==> src/rtl/wash_seq_core.sv <==
// Successor sequencer for the washing register machine: fetches {arg, reg_id, opcode} at pc and drives timed actuator channels.
// Optional return stack (CALL/RET) is built only when WRM_CALL_STACK_EN is defined.
module wash_seq_core #(
  parameter int ADDR_WIDTH  = 8,
  parameter int REG_NUM     = 4,
  parameter int CTRL_NUM    = 4,
  parameter int BOOT_ADDR   = 2,
  parameter int STACK_DEPTH = 4
) (
  input  logic                  clk,
  input  logic                  rst_n,
  input  logic                  start,
  input  logic                  pause,
  input  logic                  abort,
  input  logic                  tick,
  input  logic [31:0]           instr,
  output logic [ADDR_WIDTH-1:0] pc,
  output logic [CTRL_NUM-1:0]   ctrl,
  output logic                  busy,
  output logic                  err
);

  localparam int RIW = (REG_NUM > 1) ? $clog2(REG_NUM) : 1;

  typedef enum logic [1:0] {IDLE, RUN, TIMED} state_t;

  state_t      state;
  logic [15:0] regs [REG_NUM];
  logic [15:0] timer;
  logic [3:0]  act_ch;
  logic        act_on;

  logic [15:0]           arg;
  logic [7:0]            reg_id;
  logic [7:0]            opcode;
  logic [ADDR_WIDTH-1:0] pc_inc;
  logic [ADDR_WIDTH-1:0] target;
  logic [RIW-1:0]        ridx;
  logic [15:0]           rval;
  logic                  reg_ok;
  logic                  is_act;
  logic [3:0]            act_c;
  logic                  act_legal;

  assign arg       = instr[31:16];
  assign reg_id    = instr[15:8];
  assign opcode    = instr[7:0];
  assign pc_inc    = pc + 1'b1;
  assign target    = arg[ADDR_WIDTH-1:0];
  assign ridx      = reg_id[RIW-1:0];
  assign rval      = regs[ridx];
  assign reg_ok    = (int'(reg_id) < REG_NUM);
  assign is_act    = (opcode[7:4] == 4'h1) && (opcode[3:0] != 4'h0);
  assign act_c     = opcode[3:0] - 4'd1;
  assign act_legal = (int'(act_c) < CTRL_NUM);

  // A plain WAIT keeps act_on low so no channel is driven while counting.
  assign ctrl = (state == TIMED && act_on && !pause) ? (CTRL_NUM'(1) << act_ch) : '0;
  assign busy = (state != IDLE);

`ifdef WRM_CALL_STACK_EN
  localparam int SPW = $clog2(STACK_DEPTH + 1);
  localparam int SIW = (STACK_DEPTH > 1) ? $clog2(STACK_DEPTH) : 1;
  logic [ADDR_WIDTH-1:0] stack [STACK_DEPTH];
  logic [SPW-1:0]        sp;
`endif

  always_ff @(posedge clk or negedge rst_n) begin
    if (!rst_n) begin
      state  <= IDLE;
      pc     <= '0;
      timer  <= '0;
      act_ch <= '0;
      act_on <= 1'b0;
      err    <= 1'b0;
      for (int i = 0; i < REG_NUM; i++) regs[i] <= '0;
`ifdef WRM_CALL_STACK_EN
      sp <= '0;
      for (int i = 0; i < STACK_DEPTH; i++) stack[i] <= '0;
`endif
    end else if (abort) begin
      state <= IDLE;
      pc    <= '0;
      timer <= '0;
`ifdef WRM_CALL_STACK_EN
      sp <= '0;
`endif
    end else begin
      case (state)
        IDLE: begin
          if (start) begin
            state <= RUN;
            pc    <= ADDR_WIDTH'(BOOT_ADDR);
            err   <= 1'b0;
`ifdef WRM_CALL_STACK_EN
            sp <= '0;
`endif
          end
        end
        TIMED: begin
          if (tick && !pause) begin
            timer <= timer - 1'b1;
            if (timer == 16'd1) begin
              pc    <= pc_inc;
              state <= RUN;
            end
          end
        end
        RUN: begin
          if (!pause) begin
            // Every opcode advances by default; branches and timed ops override below.
            pc <= pc_inc;
            case (opcode)
              8'h00: begin
                pc    <= pc;
                state <= IDLE;
              end
              8'h21: if (reg_ok) regs[ridx] <= arg; else err <= 1'b1;
              8'h22: begin
                if (!reg_ok) err <= 1'b1;
                else if (rval != 16'd0) regs[ridx] <= rval - 16'd1;
              end
              8'h23: if (reg_ok) regs[ridx] <= rval + 16'd1; else err <= 1'b1;
              8'h30: pc <= target;
              8'h31: begin
                if (!reg_ok) err <= 1'b1;
                else if (rval == 16'd0) pc <= target;
              end
              8'h32: begin
                if (!reg_ok) err <= 1'b1;
                else if (rval != 16'd0) pc <= target;
              end
`ifdef WRM_CALL_STACK_EN
              8'h40: begin
                if (sp == SPW'(STACK_DEPTH)) err <= 1'b1;
                else begin
                  stack[SIW'(sp)] <= pc_inc;
                  sp              <= sp + 1'b1;
                  pc              <= target;
                end
              end
              8'h41: begin
                if (sp == '0) err <= 1'b1;
                else begin
                  pc <= stack[SIW'(sp - 1'b1)];
                  sp <= sp - 1'b1;
                end
              end
`endif
              default: begin
                if (opcode == 8'h10 || (is_act && act_legal)) begin
                  act_on <= is_act;
                  act_ch <= act_c;
                  if (arg != 16'd0) begin
                    timer <= arg;
                    state <= TIMED;
                    pc    <= pc;
                  end
                end else begin
                  err <= 1'b1;
                end
              end
            endcase
          end
        end
        default: state <= IDLE;
      endcase
    end
  end

endmodule

==> config.mk <==
export PLATFORM = ihp-sg13g2
export DESIGN_NAME = wash_seq_core
export DESIGN_NICKNAME = d
export VERILOG_FILES = /design/src/rtl/wash_seq_core.sv
export SDC_FILE = /design/constraint.sdc
export NUM_CORES = 1
export LEC_CHECK = 0
export ABC_AREA = 0
export BUFFER_PORTS_ARGS = -buffer_cell sg13g2_buf_2
export CORE_MARGIN = 24
export CORE_UTILIZATION = 55
export CTS_CLUSTER_DIAMETER = 80
export CTS_CLUSTER_SIZE = 8
export DETAILED_ROUTE_END_ITERATION = 12
export GPL_ROUTABILITY_DRIVEN = 0
export PLACE_DENSITY = 0.76
export REMOVE_ABC_BUFFERS = 1
export SLEW_MARGIN = 10
export SYNTH_ARGS = -nofsm -noshare
export SYNTH_HDL_FRONTEND = slang
export SYNTH_SLANG_ARGS = --single-unit
export TNS_END_PERCENT = 50
==> constraint.sdc <==
create_clock -name clk -period 4.4 [get_ports clk]
set_input_delay 0.22 -clock clk [delete_from_list [all_inputs] [get_ports clk]]
set_output_delay 0.22 -clock clk [all_outputs]
set_load 0.02 [all_outputs]
==> results of run 1 <==
tightest hold or removal path, delay by kind of cell:
family	cells	cell delay [ns]
compound gates	2	0.13
buf+inv	1	0.08
state kept, by name, summed over array words and instances, names as in the netlist:
name,flops
act_on,1
err,1
state,2
pc,8
act_ch,4
timer,16
regs,64
cells by family (layout without fill, tap and decap cells):
logic type	count (synthesis)	after routing	synth area share, %
multiplexers	59	59	11.1
XOR/XNOR	35	35	4.04
AND/OR/NAND/NOR	335	335	23.9
AO/OA/AOI/OAI	195	195	15.1
flip-flops	96	96	37.4
buffers and inverters	91	143	8.44
through the flow:
| step | area [µm²] | util (%) | worst slack [ns] | instances |
|---|---|---|---|---|
| 4_1_cts | 13200 | 59.4 | 1.80 | 863 |
| 3_3_place_gp | 12500 | 56.1 | 1.64 | 846 |
| 5_1_grt | 13200 | 59.4 | 1.61 | 863 |
| 3_5_place_dp | 12500 | 56.1 | 1.50 | 846 |
| 2_1_floorplan | 11600 | - | 1.74 | 736 |
| 6_report | 13200 | 59.4 | 1.72 | 863 |
worst min path at each step:
stage | endpoint | cells past startpoint | from
floorplan | regs[57] | 2 | regs[57]
global placement | err | 2 | err
detailed placement | regs[44] | 2 | regs[44]
CTS | timer[11] | 3 | instr[27]
global route | timer[8] | 3 | instr[24]
finish | timer[11] | 3 | instr[27]
cell usage in the layout (no fill, tap or decap), drive strengths merged:
cell and n:
dfrbpq 96, nor2b 18, a22oi 28, nand3b 3, mux2 43, mux4 16, nor3 36, xor2 15
and2 19, or3 2, or4 5, or2 10, nor4 20, nand3 25, nand2b 19, inv 16
nor2 78, o21ai 106, buf 127, and4 4, a21oi 42, xnor2 20, nand4 16, nand2 74
and3 6, a221oi 8, a21o 11
power by group through the flow:
stage / registers [mW] / logic, mW / clock network, mW
3_3_place_gp: 1.29 / 0.294 / 0
3_5_place_dp: 1.30 / 0.305 / 0
6_report: 1.29 / 0.312 / 0.807
4_1_cts: 1.29 / 0.308 / 0.816
2_1_floorplan: 1.29 / 0.191 / 0
5_1_grt: 1.29 / 0.345 / 0.845
routing by layer:
layer | wire (µm) | part of all wire (%)
Metal2 | 13600 | 50
Metal3 | 11800 | 43
Metal4 | 1900 | 6.9
Metal5 | 42 | 0.15
area by class of cell:
class	count	area (µm²)	area share, %
sequential	96	4700	35.5
multi-input combinational	624	6810	51.4
clock buffer	17	749	5.66
timing repair buffer	110	891	6.72
inverter	16	90.7	0.685
==> impl_metrics.toml, run 1 <==
[sta]
hold-worst-slack_ns = 0.166
worst_slew_pin_slew_ns = 0.399
fin_crit_ns = 2.68
fmax_ghz = 0.374
rsz0062_at_grt = "false"
setup_violations = 0
slew_violations = 0
period_share_pct = 60.8
final-hold-violation-count = 0
final.setup_skew_ns = 0.00276
slew_headroom_pct = 84.1
setup_tns_ns = 0
drv_fanout = 1

[grt]
grt_pass1_wl_um = 42600
gr-usage-metal4_pct = 0.462
grt_start_max_net_pins = 17
busiest_layer = "Metal2"
grtUsagemetal3_pct = 14.1
overflow = 0
grt.total_usage_pct = 9.30
metal2_usage_pct = 23.8
grt_pass1_vias = 6217
antenna_found_initial = 0

[worst_setup_path]
cp-endpoint = "regs[18]"
required_ns = 4.57
cp-startpoint = "instr[9]"
path_cells = "buf_2, buf_1, mux4_1, nor4_2, nand4_1, or4_1, nand3_1, nor2_2, buf_1, buf_1, mux2_1"
rr_startpoint = "regs[0]"
reg2reg_depth = 9
critPathMostFrequentCell = "buf_1"
crit_path_top_delay_cell = "mux4_1"
r2r_setup_slack_ns = 1.96
worst-path-stages = 11
crit_arrival_ns = 2.85
cp-start-kind = "primary input"
crit_type = "in2reg"
cp_top_family = "simple AND/OR/NAND/NOR gates"
rr_endpoint = "regs[18]"
crit_buf_inv = 4
slowest_delay_ns = 0.40
crit_fanout = 8
end_kind = "flop"

[detailed_routing]
via_count = 6510
drt_iter0_markers = 515
drc = 0
dr.pass1.iters = 5
drtAntennaViolNets = 0
vias_per_cell = 7.54
finalWirelength_um = 27400
wire_per_inst_um = 31.8

[power]
finalPower_mw = 2.40
comb_power_share_pct = 13.0
p_int_mw = 1.92
pwr-share-seq_pct = 53.5
p_clk_share_pct = 33.6
p_sw_mw = 0.487
swShare_pct = 20.2
p_leak_nw = 640
power_density_mw_per_mm2 = 181
ir_drop_uv = 2600

[clocking]
root_buffer = "buf_8"
cts_sinks = 96
clock_latency_ns = 0.30
cts_hold_buf = 0
post_cts.repair.setup_buffers = 0
cts_max_level = 4
cts_buffers = 17
cts_tree = "done"
clk_pin_slew_worst_paths_ns = 0.03
clock_path_buffers = 2
cts_resized = 0

[floorplan]
num_tap_cells = 0
rows = 39
die_x_um = 199
start_util_pct = 56.4
die-area_mm2 = 0.0397
io_pins = 52
design.core.area_mm2 = 0.0223
die_y_um = 199

[final_layout]
final_nets = 903
drive_gt1_share_pct = 10.7
fillers = 1165
area_delta_synth_final_pct = 5.32
antenna_cells = 0

[logic_synthesis]
avgSynthCellArea_um2 = 15.5
ys_ff_latch = 96
yosysMostFrequentCell = "o21ai_1"
synth_top_area_share_pct = 37.4
synth_cell_type_count = 42
synth_area_leaders = "dfrbpq_1 (37%), o21ai_1 (7.6%), mux2_1 (5.3%)"
syn_area_mm2 = 0.0126
netlist_instances = 811
ys.flop_type = "dfrbpq_1"
yosysWarnings = 1
ys_seq_area_share_pct = 37.4
synth_top_cell_by_area = "dfrbpq_1"
netlist_top_cells_count = "o21ai_1 (106), dfrbpq_1 (96), nor2_1 (76)"

[placed_design]
portBuffers = 51
dpl.hpwl_um = 21500

[run]
maxCapViolCount = 0

[hold_path]
hold_path_class = "in2reg"

[outcome]
violations = "fanout limit"
status = "finished, violations left"
No activity file was read; power rests on OpenSTA's default activity.
==> inputs of run 2 (changes only) <==
- PLACE_DENSITY: 0.76 -> 0.79
- clock period: 4.4 -> 2.36 ns (I/O delays scaled with it)
==> impl_metrics.toml, run 2 (same netlist as run 1, synthesis figures left out) <==
[sta]
slew_headroom_pct = 85.1
hold-worst-slack_ns = 0.0673
period_share_pct = 83.0
rsz0062_at_grt = "false"
final.setup_skew_ns = 0.00452
drv_fanout = 1
final.setup.worst_slack_ns = 0.401
final-hold-violation-count = 0
fmax_ghz = 0.510
fin_crit_ns = 1.96
worst_slew_pin_slew_ns = 0.374
slew_violations = 0
setup_violations = 0

[floorplan]
die-area_mm2 = 0.0397
start_util_pct = 56.4
rows = 39
die_y_um = 199
die_x_um = 199
design.core.area_mm2 = 0.0223
num_tap_cells = 0
io_pins = 52

[placed_design]
dpl.cell_count = 868
dp_slack_ns = 0.137
portBuffers = 51
dpl.hpwl_um = 20800

[worst_setup_path]
crit_fanout = 7
end_kind = "flop"
required_ns = 2.54
crit_type = "reg2reg"
cp_top_family = "simple AND/OR/NAND/NOR gates"
slowest_delay_ns = 0.30
crit_path_top_delay_cell = "mux4_1"
crit_arrival_ns = 2.14
crit_buf_inv = 1
worst-path-stages = 8
reg2reg_depth = 8
path_cells = "mux4_1, nor4_2, nand4_1, or4_1, nand3_1, or2_2, buf_2, mux2_2"
cp-start-kind = "flop"

[clocking]
cts_sinks = 96
post_cts.repair.setup_buffers = 0
cts_tree = "done"
root_buffer = "buf_8"
cts_max_level = 4
cts_hold_buf = 0
cts_resized = 0
clk_pin_slew_worst_paths_ns = 0.03
clock_latency_ns = 0.30
clock_path_buffers = 2
cts_buffers = 17

[final_layout]
layout_commonest_cell = "o21ai_1"
final_cell_mix = "o21ai_1 (106), dfrbpq_1 (96), nor2_1 (76)"
top_regs = "regs: 64 flops, timer: 16 flops, pc: 8 flops"
area_delta_synth_final_pct = 6.79
final_nets = 925
regArea_mm2 = 0.00470
drive_gt1_share_pct = 11.3
top_register = "regs"
antenna_cells = 0
fillers = 1159
multiInputGateArea_mm2 = 0.00681
stdcell_count = 885
largest_register_ffs = 64

[outcome]
violations = "fanout limit"
status = "finished, violations left"

[grt]
grt_start_max_net_pins = 17
grt.total_usage_pct = 9.07
antenna_found_initial = 0
overflow = 0
grt_pass1_wl_um = 41800
grt_pass1_vias = 6376

[detailed_routing]
wire_per_inst_um = 30.3
wl_metal4_um = 1500
vias_per_cell = 7.31
drt_iter0_markers = 473
finalWirelength_um = 26900
via_count = 6467
drc = 0
dr.pass1.iters = 4
dr_wl_metal3_um = 12400
metal2_length_um = 12900
drtAntennaViolNets = 0

[power]
ir_drop_uv = 5460
p_leak_nw = 632
power_density_mw_per_mm2 = 334
finalPower_mw = 4.48

[run]
maxCapViolCount = 0

[hold_path]
hold_path_class = "in2async"
[run 2: worst paths after layout]
path	start	to	slack (ns)
min reg2reg	regs[10]	regs[10]	0.29
max reg2reg	regs[2]	regs[51]	0.40
max	regs[2]	regs[51]	0.40
min in group clk	instr[29]	timer[13]	0.07
min	rst_n	timer[6]	0.07
max in group asynchronous	rst_n	regs[56]	1.53
[run 2: final cells by class]
cell class,count,share of cell area [%]
flip-flops and latches,96,35.0
repair buffers,132,8.01
multi-input cells,624,50.7
clock buffers,17,5.58
inverters,16,0.675
[run 2: per-layer routing]
metal | vias up | GRT usage, % | share of wire (%)
Metal5 | - | 0 | 0.16
Metal4 | 4 | 0.372 | 5.6
Metal3 | 257 | 15.1 | 46
Metal2 | 3084 | 21.5 | 48
Metal1 | 3122 | - | -
[run 2: through the flow]
stage | util (%) | TNS, ns | area (µm²)
floorplan | - | -5.38 | 11600
global placement | 56.9 | 0 | 12700
detailed placement | 56.9 | 0 | 12700
CTS | 60.3 | 0 | 13400
global route | 60.3 | 0 | 13400
finish | 60.3 | 0 | 13400
[run 2: power breakdown]
group | switching, mW | total [mW] | internal [mW]
sequential | 0.0601 | 2.39 | 2.33
combinational | 0.349 | 0.578 | 0.229
clock | 0.495 | 1.51 | 1.01
total | 0.904 | 4.48 | 3.58
